## config.mk

```make
export PLATFORM = ihp-sg13g2
export DESIGN_NAME = dec_error_correct
export DESIGN_NICKNAME = d
export VERILOG_FILES = /design/src/rtl/dec_pkg.sv /design/src/rtl/dec_err_classify.sv /design/src/rtl/dec_error_correct.sv
export SDC_FILE = /design/constraint.sdc
export NUM_CORES = 1
export LEC_CHECK = 0
export BUFFER_PORTS_ARGS = -buffer_cell sg13g2_buf_2
export CAP_MARGIN = 20
export CORE_MARGIN = 18
export CORE_UTILIZATION = 49
export CTS_CLUSTER_SIZE = 7
export DETAILED_ROUTE_END_ITERATION = 16
export GPL_TIMING_DRIVEN = 0
export PLACE_DENSITY = 0.83
export SYNTH_ARGS = -nofsm -noshare
export SYNTH_HDL_FRONTEND = slang
export SYNTH_SLANG_ARGS = --single-unit
```

## constraint.sdc

```tcl
create_clock -name clk -period 1.2 [get_ports clk]
set_clock_uncertainty 0.05 [all_clocks]
set_input_delay 0.06 -clock clk [delete_from_list [all_inputs] [get_ports clk]]
set_output_delay 0.06 -clock clk [all_outputs]
set_load 0.01 [all_outputs]
```

## src/rtl/dec_pkg.sv

```systemverilog
// Shared types for the decoder correction stage: codeword width, error class and
// the syndrome parity-bit position for each width.
package dec_pkg;

  typedef enum logic [1:0] {
    W8  = 2'b00,
    W16 = 2'b01,
    W32 = 2'b10
  } width_e;

  typedef enum logic [1:0] {
    NO_ERR     = 2'd0,
    SINGLE_ERR = 2'd1,
    MULTI_ERR  = 2'd2
  } nerr_e;

  // Any width code with bit 1 set selects the 32-bit layout.
  function automatic logic [2:0] parity_idx(input logic [1:0] cw);
    if (cw[1]) begin
      return 3'd5;
    end else if (cw[0]) begin
      return 3'd4;
    end
    return 3'd3;
  endfunction

endpackage

```

## src/rtl/dec_err_classify.sv

```systemverilog
// Combinational syndrome classifier: masks data to the active width, flips the
// located bit when a single data-bit error is correctable, and reports the error class.
module dec_err_classify
  import dec_pkg::*;
(
  input  logic [31:0] data_in,
  input  logic [5:0]  s,
  input  logic [1:0]  codeword_width,
  input  logic        isCol,
  input  logic [4:0]  whatCol,
  output logic [31:0] data_out,
  output nerr_e       num_of_errors
);

  logic [2:0]  pidx;
  logic [5:0]  low_mask;
  logic [5:0]  sl;
  logic        parity;
  logic        col_ok;
  logic [31:0] dmask;
  logic [31:0] flip;

  always_comb begin
    pidx          = parity_idx(codeword_width);
    low_mask      = (6'd1 << pidx) - 6'd1;
    sl            = s & low_mask;
    parity        = s[pidx];
    dmask         = 32'hFFFF_FFFF;
    col_ok        = 1'b1;
    flip          = '0;
    num_of_errors = NO_ERR;

    case (codeword_width)
      W8: begin
        dmask  = 32'h0000_00FF;
        col_ok = (whatCol < 5'd8);
      end
      W16: begin
        dmask  = 32'h0000_FFFF;
        col_ok = (whatCol < 5'd16);
      end
      default: begin
        dmask  = 32'hFFFF_FFFF;
        col_ok = 1'b1;
      end
    endcase

    if (parity || (sl != '0)) begin
      if (parity && isCol) begin
        // A column outside the active data width cannot be corrected.
        if (col_ok) begin
          num_of_errors = SINGLE_ERR;
          flip          = 32'd1 << whatCol;
        end else begin
          num_of_errors = MULTI_ERR;
        end
      end else if (parity && $onehot0(sl)) begin
        num_of_errors = SINGLE_ERR;
      end else begin
        num_of_errors = MULTI_ERR;
      end
    end

    data_out = (data_in & dmask) ^ flip;
  end

endmodule

```

## src/rtl/dec_error_correct.sv

```systemverilog
// Registered error-correction stage, 1-cycle latency; in_ready = !out_valid || out_ready, output held under stall.
// DEC_ERR_STATS_EN builds saturating single/double error counters with a synchronous clear.
module dec_error_correct
  import dec_pkg::*;
#(
  parameter int COUNT_W = 16
) (
  input  logic               clk,
  input  logic               rst,
  input  logic               in_valid,
  output logic               in_ready,
  input  logic [31:0]        data_in,
  input  logic [5:0]         s,
  input  logic [1:0]         codeword_width,
  input  logic               isCol,
  input  logic [4:0]         whatCol,
  output logic               out_valid,
  input  logic               out_ready,
  output logic [31:0]        data_out,
  output logic [1:0]         num_of_errors,
  input  logic               stat_clr,
  output logic [COUNT_W-1:0] single_cnt,
  output logic [COUNT_W-1:0] double_cnt
);

  logic        out_valid_q, out_valid_d;
  logic [31:0] data_q, data_d;
  nerr_e       nerr_q, nerr_d;
  logic [31:0] cls_data;
  nerr_e       cls_nerr;
  logic        in_xfer;
  logic        out_xfer;

  dec_err_classify u_classify (
    .data_in        (data_in),
    .s              (s),
    .codeword_width (codeword_width),
    .isCol          (isCol),
    .whatCol        (whatCol),
    .data_out       (cls_data),
    .num_of_errors  (cls_nerr)
  );

  assign in_ready = !out_valid_q || out_ready;
  assign in_xfer  = in_valid && in_ready;
  assign out_xfer = out_valid_q && out_ready;

  always_comb begin
    out_valid_d = out_valid_q;
    data_d      = data_q;
    nerr_d      = nerr_q;
    if (in_xfer) begin
      out_valid_d = 1'b1;
      data_d      = cls_data;
      nerr_d      = cls_nerr;
    end else if (out_xfer) begin
      out_valid_d = 1'b0;
    end
  end

  always_ff @(posedge clk or negedge rst) begin
    if (!rst) begin
      out_valid_q <= 1'b0;
      data_q      <= '0;
      nerr_q      <= NO_ERR;
    end else begin
      out_valid_q <= out_valid_d;
      data_q      <= data_d;
      nerr_q      <= nerr_d;
    end
  end

  assign out_valid     = out_valid_q;
  assign data_out      = data_q;
  assign num_of_errors = nerr_q;

`ifdef DEC_ERR_STATS_EN
  logic [COUNT_W-1:0] single_cnt_q, single_cnt_d;
  logic [COUNT_W-1:0] double_cnt_q, double_cnt_d;

  // Clear wins over a same-cycle increment; counts stick at all-ones.
  always_comb begin
    single_cnt_d = single_cnt_q;
    double_cnt_d = double_cnt_q;
    if (stat_clr) begin
      single_cnt_d = '0;
      double_cnt_d = '0;
    end else if (out_xfer) begin
      if ((nerr_q == SINGLE_ERR) && (single_cnt_q != '1)) begin
        single_cnt_d = single_cnt_q + 1'b1;
      end
      if ((nerr_q == MULTI_ERR) && (double_cnt_q != '1)) begin
        double_cnt_d = double_cnt_q + 1'b1;
      end
    end
  end

  always_ff @(posedge clk or negedge rst) begin
    if (!rst) begin
      single_cnt_q <= '0;
      double_cnt_q <= '0;
    end else begin
      single_cnt_q <= single_cnt_d;
      double_cnt_q <= double_cnt_d;
    end
  end

  assign single_cnt = single_cnt_q;
  assign double_cnt = double_cnt_q;
`else
  logic stat_clr_unused;
  assign stat_clr_unused = stat_clr;
  assign single_cnt      = '0;
  assign double_cnt      = '0;
`endif

endmodule
```

# After elaboration in Yosys (flattened, before gate mapping)
# Index checks and enable logic that the tools add are counted.
[classes] eq_ne=1 magnitude_cmp=4 n_mul=0 addsub=6 n_shift=2 reduce_logical=10 n_mux=18 bitwise_logic=3 div=0
[ops] cell="32-bit two-way mux" count=3
[ops] cell="32-bit one-hot mux with 2 select lines" count=1
[ops] cell="32-bit AND" count=1
[ops] cell="1-bit by 5-bit << shifter with 32-bit output, first input constant" count=1
[ops] cell="32-bit XOR" count=1
[ops] cell="3-bit two-way mux" count=3
[ops] cell="2-bit two-way mux" count=4
[ops] cell="1-bit by 1-bit adder with 2-bit output" count=3
[ops] cell="3-bit adder" count=2
[ops] cell="6-bit AND" count=1
[ops] cell="6-bit nonzero test" count=1
[ops] cell="1-bit by 3-bit << shifter with 6-bit output, first input constant" count=1
[ops] cell="6-bit by 1-bit subtractor with 6-bit output, second input constant" count=1
[ops] cell="5-bit by 4-bit < comparator with 1-bit output, second input constant" count=1
[ops] cell="5-bit < comparator, second input constant" count=1
[ops] cell="1-bit two-way mux" count=5
[ops] cell="1-bit logical AND" count=4
[ops] cell="3-bit by 4-bit < comparator with 1-bit output, second input constant" count=1
[ops] cell="1-bit binary-select mux with 3-bit select" count=1
[ops] cell="3-bit by 1-bit less-or-equal comparator with 1-bit output, second input constant" count=1
[ops] cell="2-bit by 1-bit equality test with 1-bit output, second input constant" count=1
[ops] cell="2-bit logical NOT" count=1
[ops] cell="1-bit logical OR" count=2
[ops] cell="1-bit one-hot mux with 2 select lines" count=1
[ops] cell="2 further kinds" count=2
[word_totals] romBits=0 ramBits=0 out_inout_bits=68 ff_bits=35 in_bits=51 mem_count=0 latchBits=0

# Longest topological paths before layout
# Gate-level depths: netlist of run 1.
[depth] depth_word=14 depth_mapped=7 depth_no_buf=5

# Modules after synthesis
# From an unflattened synthesis of run 1, not the netlist that was laid out.
[hier_totals] hier_cells=248 area_unflattened_um2=4145.9
[by_module_without_submodules] module="dec_error_correct" n_inst=1 seq_area_each_um2=1714.6 cells_per_inst=109 area_per_inst_um2=2772.4
[by_module_without_submodules] module="dec_err_classify" n_inst=1 seq_area_each_um2=0.0 cells_per_inst=139 area_per_inst_um2=1373.5

# Worst setup path before layout of run 1
# Ideal clock, no wire load.
[synth_timing] kind="flip-flop to flip-flop" startpoint="register out_valid_q, in the netlist out_valid" endpoint="register data_q[0], in the netlist data_out[0]" arrival_time_ns=0.782 stages_incl_launch_ff=7 setup_time_ns=0.128 path_buffers=2 slack_ns=0.240 synth_period_minus_slack_ns=0.960 path_cell_list="dfrbpq_1 nand2b_1 nand2_1 buf_2 buf_1 nand2_1 o21ai_1"
[synth_via] elab_chain_cells=3
[synth_rtl] item="start, declared" line="dec_error_correct.sv:26" text="logic out_valid_q, out_valid_d;"
[synth_rtl] item="start signal, assigned" line="dec_error_correct.sv:67" text="out_valid_q <= out_valid_d;"
[synth_rtl] item="1-bit logical NOT" line="dec_error_correct.sv:44" text="assign in_ready = !out_valid_q || out_ready;"
[synth_rtl] item="1-bit logical OR" line="dec_error_correct.sv:44"
[synth_rtl] item="net in_ready" line="dec_error_correct.sv:11" text="output logic in_ready,"
[synth_rtl] item="1-bit logical AND" line="dec_error_correct.sv:45" text="assign in_xfer = in_valid && in_ready;"
[synth_rtl] item="end signal, assigned" line="dec_error_correct.sv:68" text="data_q <= data_d;"
[synth_rtl] item="end, declared" line="dec_error_correct.sv:27" text="logic [31:0] data_q, data_d;"
# The timed path passes the listed nets, and every way through them passes these cells.
# A chain may end at the register's enable or synchronous reset.

# Final worst setup path of run 1
[layout_timing] startpoint="input codeword_width[0]" endpoint="register data_q[8], in the netlist data_out[8]"
[layout_via] elab_chain_cells=10
[layout_rtl] item="start, declared" line="dec_error_correct.sv:14" text="input logic [1:0] codeword_width,"
[layout_rtl] item="1-bit two-way mux" line="dec_pkg.sv:21" text="end else if (cw[0]) begin"
[layout_rtl] item="1-bit two-way mux" line="dec_pkg.sv:19" text="if (cw[1]) begin"
[layout_rtl] item="3-bit two-way mux" line="dec_pkg.sv:24" text="return 3'd3;"
[layout_rtl] item="1-bit by 3-bit << shifter with 6-bit output" line="dec_err_classify.sv:25" text="low_mask = (6'd1 << pidx) - 6'd1;"
[layout_rtl] item="6-bit by 1-bit subtractor with 6-bit output" line="dec_err_classify.sv:25"
[layout_rtl] item="6-bit AND" line="dec_err_classify.sv:26" text="sl = s & low_mask;"
[layout_rtl] item="6-bit nonzero test" line="dec_err_classify.sv:48" text="if (parity || (sl != '0)) begin"
[layout_rtl] item="1-bit logical OR" line="dec_err_classify.sv:48"
[layout_rtl] item="32-bit two-way mux" line="dec_err_classify.sv:48"
[layout_rtl] item="32-bit XOR (*)" line="dec_err_classify.sv:64" text="data_out = (data_in & dmask) ^ flip;"
# Mark *: on every way between the ends. The rest lies on a longest branch, timed or not. The select of a mux whose other input is x is not followed.

==> impl_metrics.yaml, run 1 <==
finish:
  final_cell_mix: "buf_2 (92), nand2_1 (61), buf_1 (54), o21ai_1 (36), dfrbpq_1 (35)"
  final_common_cell: "buf_2"
  syn_to_final_growth_pct: 34.40
  final_area_um2: 5587
  nNetsFinal: 487
  fillers: 429
  final_cell_count_no_fill: 439
  drive_gt1_frac: 0.2847
  insertedDiodeCount: 0
global_routing:
  grt_pass1_vias: 2284
  grtUsageTotal: 0.08716
  grt_overflow: 0
  grt_pass1_wl_um: 15240
  grt_max_degree: 9
  antenna_found_initial: 0
timing:
  finalCritPeriodShare: 0.9128
  drv_fanout: 0
  rsz0062_at_grt: "false"
  finalSetupViolations: 0
  hold_violations: 0
  period_needed_ns: 1.095
  finalMaxSlewViolations: 0
  slew-limit-headroom: 0.9014
  max_freq_ghz: 0.9129
  tns_ns: 0
  worst_pin_slew_ns: 0.2473
placed_design:
  io_buffers: 84
  dp.cells: 415
  dpl-instance-area_um2: 5274
  hpwlAfterDp_um: 8549
  routabilityCongestion: 0.5666
synth:
  synth_seq_area_share: 0.4125
  synth_ff_type: "dfrbpq_1"
  synthCells: 282
  ys_ff_latch: 35
  yosys.area.top_type: "dfrbpq_1"
  synth_area_leaders: "dfrbpq_1 (41%), nand2_1 (11%), xor2_1 (8.4%)"
  synth.avg_cell_area_um2: 14.74
  ys_warn_count: 1
  netlist.area_leader.share: 0.4125
  syn_area_um2: 4157
  ys_types: 26
route:
  drt-total-wl_um: 10420
  num_vias: 2217
  drc: 0
  drtAntennaViolNets: 0
  first_pass_iters: 4
  drt_iter0_drc: 135
  wl_per_cell_um: 23.72
  vias_per_cell: 5.050
worst_hold_path:
  whs_path_depth: 3
  hold_path_class: "in -> reg"
cts:
  clk_latency_ns: 0.22
  clock_path_buffers: 2
  cts_tree: "done"
  cts.htree.levels: 3
  cts_root_buf: "buf_4"
  cts-buffers-inserted: 9
  clkTransAtPathRegs_ns: 0.04
  cts.sinks: 35
critical_path:
  crit_type: "in -> reg"
  slowest_delay_ns: 0.21
  crit_path_top_delay_cell: "buf_1"
  ff2ff_path_depth: 8
  crit_chain: "buf_2 -> mux2_2 -> nor2_2 -> buf_8 -> buf_1 -> nor4_2 -> xor2_1 -> o21ai_1"
  cp-start-kind: "input port"
  cp.arrival_ns: 1.14
  end_kind: "register"
  required_ns: 1.24
  cp_max_fo: 8
floorplanning:
  die_w_um: 128.1
  rows: 24
  tap_cells: 0
  core_um2: 8317
  initial_core_util: 0.4998
  die_area_um2: 16410
  die_h_um: 128.1
  ios: 119
flow_run:
  maxCapViolations: 0
outcome:
  outcome: "completed"
power_and_ir_drop:
  peakVddDrop_mv: 5.520
  power.total_w: 0.002898
  p_per_area_nw_per_um2: 518.7
  p_leak_nw: 205.0
-- synth_stat cells, types with 2 or more instances --
| master | count |
|---|---|
| nor4_1 | 7 |
| nand2_1 | 62 |
| nor4_2 | 10 |
| dfrbpq_1 | 35 |
| o21ai_1 | 36 |
| buf_8 | 4 |
| buf_1 | 39 |
| xor2_1 | 24 |
| a21oi_1 | 4 |
| nand2b_1 | 10 |
| nand2b_2 | 4 |
| xnor2_1 | 8 |
| nor2_1 | 18 |
| buf_2 | 3 |
| or2_1 | 4 |
| a221oi_1 | 2 |
| inv_1 | 3 |
-- worst paths after layout --
kind | from | end | slack, ns
setup reg to reg | out_valid | data_out[26] | 0.11
setup / recovery | codeword_width[0] | data_out[8] | 0.10
min in group asynchronous | rst | data_out[28] | 0.35
hold reg to reg | data_out[29] | data_out[29] | 0.24
max in group asynchronous | rst | data_out[25] | 0.18
hold / removal | data_in[4] | data_out[4] | 0.01
-- registers in the layout (all words and copies together), names as in the netlist --
signal and flops:
out_valid 1, num_of_errors 2, data_out 32
-- per-stage QoR --
stage,worst slack [ns],hold WS [ns],util
floorplan,0.2401,0.1068,-
global placement,0.1344,0.1787,0.6185
detailed placement,-0.1760,0.1847,0.6342
CTS,0.005797,0.00004674,0.6619
global route,0.007095,0.002105,0.6717
finish,0.1046,0.01338,0.6717
-- final cells by class --
class	instances	area, µm²	area share
clock buffers	9	130.6	0.02338
inverters	3	16.33	0.002923
repair buffers	112	1043	0.1867
tie cells	32	232.2	0.04157
clock inverters	5	27.22	0.004872
multi-input cells	197	2018	0.3612
flip-flops and latches	35	1715	0.3069
plain buffers	46	404.6	0.07243
-- what timing repair did --
item | 4_1_cts | 5_1_grt
endpoints found under the hold margin | 4 | 2
hold buffers | 4 | 2
pin swaps | 0 | 1
setup buffers | 0 | 4
gates resized for setup | 4 | 6
setup endpoints to repair | 28 | 31
-- power breakdown --
part	internal [W]	switching, W
registers	0.00174	0.0000430
logic	0.000252	0.000296
clock network	0.000287	0.000279
total	0.00228	0.000618
-- per-layer routing --
metal,track usage,routed length [µm],vias to the layer above
Metal5,0,5,-
Metal4,0,279,2
Metal3,0.1420,4807,37
Metal2,0.2151,5322,975
Metal1,-,-,1203
-- kinds of logic (layout without fill, tap and decap cells) --
logic type | Yosys count | in the layout | synth area share
other | 1 | 32 | 0.001746
buffers and inverters | 49 | 175 | 0.1013
multiplexers | 1 | 1 | 0.004801
XOR/XNOR | 32 | 32 | 0.1117
AO/OA/AOI/OAI | 42 | 42 | 0.09428
flip-flops | 35 | 35 | 0.4125
AND/OR/NAND/NOR | 122 | 122 | 0.2737
-- critical path, delay by kind of cell --
family	cells	cell delay (ns)
buf+inv	3	0.41
simple gates	2	0.26
mux	1	0.20
xor+xnor	1	0.11
compound gates	1	0.09
No activity file was read; power rests on OpenSTA's default activity.
==> inputs of run 2 (changes only) <==
--- a/config.mk
+++ b/config.mk
@@ -7,6 +7,7 @@
 export LEC_CHECK = 0
 export BUFFER_PORTS_ARGS = -buffer_cell sg13g2_buf_2
 export CAP_MARGIN = 20
+export CORE_ASPECT_RATIO = 0.7
 export CORE_MARGIN = 18
 export CORE_UTILIZATION = 49
 export CTS_CLUSTER_SIZE = 7
==> run 2 against run 1 <==
Compared with the run above:
- design area is 0.26% higher
- register-to-register slack better by 0.02 ns
- cell count is 0.46% lower
- sequential share of layout area is 0.080 points lower
- critical path type unchanged
==> impl_metrics.yaml, run 2 (synthesis gave the netlist of run 1 again) <==
outcome:
  outcome: "completed"
floorplanning:
  core_um2: 8274
  die_h_um: 113.1
  ios: 119
  die_w_um: 146.1
  initial_core_util: 0.5024
  die_area_um2: 16520
  rows: 20
  tap_cells: 0
power_and_ir_drop:
  peakVddDrop_mv: 4.385
  power.switching_w: 0.0006156
  clkPwrFrac: 0.195
  switching_share: 0.2124
  p_per_area_nw_per_um2: 517.6
  p_leak_nw: 202.0
  power_frac_comb: 0.189
  internal_power_w: 0.002283
  power_frac_seq: 0.616
finish:
  insertedDiodeCount: 0
  syn_to_final_growth_pct: 34.74
  fillers: 426
  fin_util: 0.6770
  nNetsFinal: 485
  final_cell_mix: "buf_2 (91), nand2_1 (61), buf_1 (50), o21ai_1 (36), dfrbpq_1 (35)"
  final_common_cell: "buf_2"
  drive_gt1_frac: 0.2883
  largest_register_ffs: 32
  final_cell_count_no_fill: 437
critical_path:
  ff2ff_path_depth: 8
  crit_path_top_delay_cell: "nor4_2"
  end_kind: "register"
  crit_cells: 9
  slowest_delay_ns: 0.22
  crit_type: "in -> reg"
  crit_chain: "buf_8 -> buf_1 -> nand2b_2 -> nand2b_2 -> buf_8 -> buf_1 -> nor4_2 -> xnor2_1 -> o21ai_1"
  crit_family: "buffers and inverters"
  cp.arrival_ns: 1.17
  crit_buf_inv: 4
  cp-start-kind: "input port"
  required_ns: 1.26
  cp_max_fo: 8
global_routing:
  grt_overflow: 0
  grt_pass1_vias: 2355
  grtUsageTotal: 0.08702
  grt_max_degree: 9
  grt_pass1_wl_um: 15540
  antenna_found_initial: 0
flow_run:
  maxCapViolations: 0
cts:
  cts.htree.levels: 3
  clk_latency_ns: 0.23
  clock_path_buffers: 2
  cts_tree: "done"
  cts.sinks: 35
  clkTransAtPathRegs_ns: 0.04
  cts_root_buf: "buf_4"
  cts-buffers-inserted: 9
  post-cts-setup-buffers: 0
worst_hold_path:
  whs_path_depth: 3
  hold_path_class: "in -> reg"
timing:
  drv_fanout: 0
  rsz0062_at_grt: "false"
  finalSetupViolations: 0
  finalCritPeriodShare: 0.9305
  worst_pin_slew_ns: 0.2351
  hold_violations: 0
  period_needed_ns: 1.117
  finalMaxSlewViolations: 0
  tns_ns: 0
  max_freq_ghz: 0.8956
  slew-limit-headroom: 0.9062
route:
  drtAntennaViolNets: 0
  drt_iter0_drc: 135
  drt-total-wl_um: 10300
  wl_per_cell_um: 23.57
  num_vias: 2163
  first_pass_iters: 4
  drc: 0
  vias_per_cell: 4.950
placed_design:
  io_buffers: 84
  hpwlAfterDp_um: 8507
  routabilityCongestion: 0.5305
  dp.cells: 415
run 2: changes by cell type in the layout (fill, tap and decap cells not counted), sizes merged:
cell	previous run	this run
dlygate4sd3	6	8
buf	161	157
run 2: power groups by stage:
stage          clock (W)  sequential [W]  combinational, W
4_1_cts         0.000582         0.00178          0.000536
5_1_grt         0.000631         0.00179          0.000607
2_1_floorplan          0         0.00183          0.000238
3_3_place_gp           0         0.00180          0.000490
3_5_place_dp           0         0.00180          0.000520
6_report        0.000566         0.00179          0.000547
run 2: cell type report:
cell class                      instances  area [µm²]  share of cell area
Buffer                                 46       408.2             0.07289
Multi-Input combinational cell        197        2023              0.3612
Clock buffer                            9       130.6             0.02332
Inverter                                3       16.33            0.002915
Timing Repair Buffer                  110        1049              0.1872
Sequential cell                        35        1715              0.3061
Clock inverter                          5       27.22            0.004859
Tie cell                               32       232.2             0.04146
run 2: worst min-delay path: stages:
cell,delay [ns]
buf_2,0.06
xnor2_1,0.08
o21ai_1,0.06
run 2: path summary, 6_finish.rpt:
kind                              startpoint            to  slack [ns]
max in group asynchronous                rst  data_out[22]        0.62
min in group asynchronous                rst     out_valid        0.19
setup / recovery           codeword_width[1]   data_out[6]        0.08
hold reg to reg                 data_out[24]  data_out[24]        0.24
hold / removal                    data_in[1]   data_out[1]        0.02
setup reg to reg                   out_valid   data_out[1]        0.13
run 2: what timing repair did:
| item | CTS | global route |
|---|---|---|
| endpoints found under the setup margin | 18 | 20 |
| hold buffers | 7 | 1 |
| hold endpoints to repair | 7 | 1 |
| resized for setup | 4 | 8 |
run 2: layer usage:
layer   wire length [µm]  up-vias  track usage
Metal3              4892       37       0.1501
Metal5                 0        -            0
Metal2              5290      927       0.2052
Metal4               118        0    0.0002936
Metal1                 -     1199            -
run 2: per-stage QoR:
step	setup slack, ns	power [W]	hold WS, ns	cell area (µm²)
after floorplan	0.2401	0.002063	0.1068	4382
after global placement	0.1068	0.002285	0.1787	5144
after detailed placement	-0.1520	0.002320	0.1841	5274
after CTS	0.005838	0.002902	0.004304	5554
after global routing	0.002395	0.003032	0.01154	5601
final	0.08341	0.002899	0.01674	5601
==> inputs of run 3 (changes only) <==
==> constraint.sdc (replaced) <==
create_clock -name clk -period 1.1 [get_ports clk]
set_clock_uncertainty 0.05 [all_clocks]
set_input_delay 0.055 -clock clk [delete_from_list [all_inputs] [get_ports clk]]
set_output_delay 0.055 -clock clk [all_outputs]
set_load 0.01 [all_outputs]
==> run 3 against run 2 <==
Compared with the run above:
- clock power rose by 9.5%
- total power rose by 9.6%
- first-iteration DRC count decreased by 20%
- sequential share of layout area shrank 0.35 points
- sequential power increased by 9%
- hold slack worse by 0.0029 ns
- die area unchanged
- clock-buffer cell count did not move
- flip-flop and latch count unchanged
- via count is 0.37% higher
- utilization is 0.79 points higher
- largest cell class unchanged
- highest routed layer unchanged
==> impl_metrics.yaml, run 3 (synthesis gave the netlist of run 1 again) <==
outcome:
  outcome: "completed"
cts:
  cts.htree.levels: 3
  cts.sinks: 35
  clk_latency_ns: 0.23
  cts_root_buf: "buf_4"
  cts-buffers-inserted: 9
  clkTransAtPathRegs_ns: 0.04
  cts_tree: "done"
  clock_path_buffers: 2
placed_design:
  routabilityCongestion: 0.5305
  io_buffers: 84
  dp.cells: 415
  hpwlAfterDp_um: 8507
  dp_slack_ns: -0.2470
power_and_ir_drop:
  p_per_area_nw_per_um2: 560.6
  p_leak_nw: 201.9
  peakVddDrop_mv: 6.072
floorplanning:
  die_area_um2: 16520
  die_w_um: 146.1
  die_h_um: 113.1
  initial_core_util: 0.5024
  ios: 119
  tap_cells: 0
  core_um2: 8274
  rows: 20
route:
  vias_per_cell: 4.923
  drt_iter0_drc: 108
  num_vias: 2171
  drtAntennaViolNets: 0
  drc: 0
  drt-total-wl_um: 10380
  first_pass_iters: 4
  wl_per_cell_um: 23.54
global_routing:
  antenna_found_initial: 0
  grt_max_degree: 9
  grt_pass1_wl_um: 15590
  grt_overflow: 0
  grtUsageTotal: 0.08733
  grt_pass1_vias: 2352
timing:
  hold-worst-slack_ns: 0.01383
  hold_violations: 0
  finalMaxSlewViolations: 0
  drv_fanout: 0
  period_needed_ns: 1.061
  finalSetupViolations: 0
  max_freq_ghz: 0.9424
  slew-limit-headroom: 0.9066
  finalCritPeriodShare: 0.9647
  worst_pin_slew_ns: 0.2341
  layout_setup_ws_ns: 0.03885
worst_hold_path:
  hold_path_class: "in -> reg"
  holdPathEnd: "data_out[6]"
  min_from: "data_in[6]"
  whs_path_depth: 3
critical_path:
  cp_max_fo: 2
  timing.rr.end: "data_out[1]"
  crit_type: "reg -> out"
  r2r_setup_slack_ns: 0.08
  crit_path_top_delay_cell: "dfrbpq_1"
  ff2ff_path_depth: 8
  cp-start-kind: "register"
  cpMostUsedCell: "buf_1"
  slowest_delay_ns: 0.18
  crit_cells: 7
  crit_family: "buffers and inverters"
  r2r_start: "out_valid"
  required_ns: 1.00
  crit_chain: "nand2b_1 -> buf_1 -> buf_1 -> buf_1 -> buf_1 -> buf_2 -> buf_2"
  end_kind: "primary output"
  cp.arrival_ns: 0.96
  crit_buf_inv: 6
finish:
  final_common_cell: "buf_2"
  final_cell_count_no_fill: 441
  insertedDiodeCount: 0
  drive_gt1_frac: 0.3016
  final_cell_mix: "buf_2 (96), nand2_1 (61), buf_1 (49), o21ai_1 (36), dfrbpq_1 (35)"
  nNetsFinal: 489
  fin_util: 0.6849
  syn_to_final_growth_pct: 36.32
  largest_register_ffs: 32
flow_run:
  maxCapViolations: 0
## run 3: changes by cell type in the layout (fill, tap and decap cells not counted)
cell and delta:
nor4_2 +1, buf_8 +2, nor4_1 -1, dlygate4sd3_1 -1
buf_4 -1, buf_1 -1, buf_2 +5
## run 3: worst min-delay path: stages
cell	delay, ns
buf_2	0.06
xnor2_1	0.08
o21ai_1	0.06
## run 3: worst max-delay path by stage
stage / from / to / slack [ns]
global placement: whatCol[2] / data_out[11] / 0.01
finish: out_valid / in_ready / 0.04
CTS: codeword_width[1] / data_out[6] / 0.007
global route: out_valid / in_ready / -0.03
floorplan: out_valid / data_out[0] / 0.14
detailed placement: codeword_width[1] / data_out[6] / -0.25
## run 3: what timing repair did
action,CTS,global route
endpoints found under the hold margin,7,0
gates resized for setup,9,13
setup buffers,1,4
endpoints found under the setup margin,18,25
hold buffers,7,0
## run 3: final cells by class
cell class | count | area (µm²)
Multi-Input combinational cell | 197 | 2034
Sequential cell | 35 | 1715
Inverter | 3 | 16.33
Timing Repair Buffer | 114 | 1101
Clock buffer | 9 | 130.6
Clock inverter | 5 | 27.22
Buffer | 46 | 410.1
Fill cell | 412 | 2607
Tie cell | 32 | 232.2
## run 3: power breakdown
| part | switching [W] | total (W) | internal, W |
|---|---|---|---|
| combinational | 0.000322 | 0.000610 | 0.000287 |
| sequential | 0.0000477 | 0.00195 | 0.00190 |
| clock | 0.000307 | 0.000620 | 0.000313 |
## run 3: metrics by stage
| step | TNS (ns) | power, W | instance area (µm²) |
|---|---|---|---|
| finish | 0 | 0.003177 | 5666 |
| global route | -0.02678 | 0.003321 | 5666 |
| CTS | 0 | 0.003172 | 5583 |
| detailed placement | -5.645 | 0.002530 | 5274 |
| global placement | 0 | 0.002493 | 5144 |
| floorplan | 0 | 0.002251 | 4382 |
## run 3: layer usage
layer | GRT usage | routed length, µm | vias to the layer above
Metal5 | 0 | 0 | -
Metal4 | 0.0008808 | 151 | 0
Metal3 | 0.1503 | 4917 | 37
Metal2 | 0.2058 | 5311 | 924
Metal1 | - | - | 1210
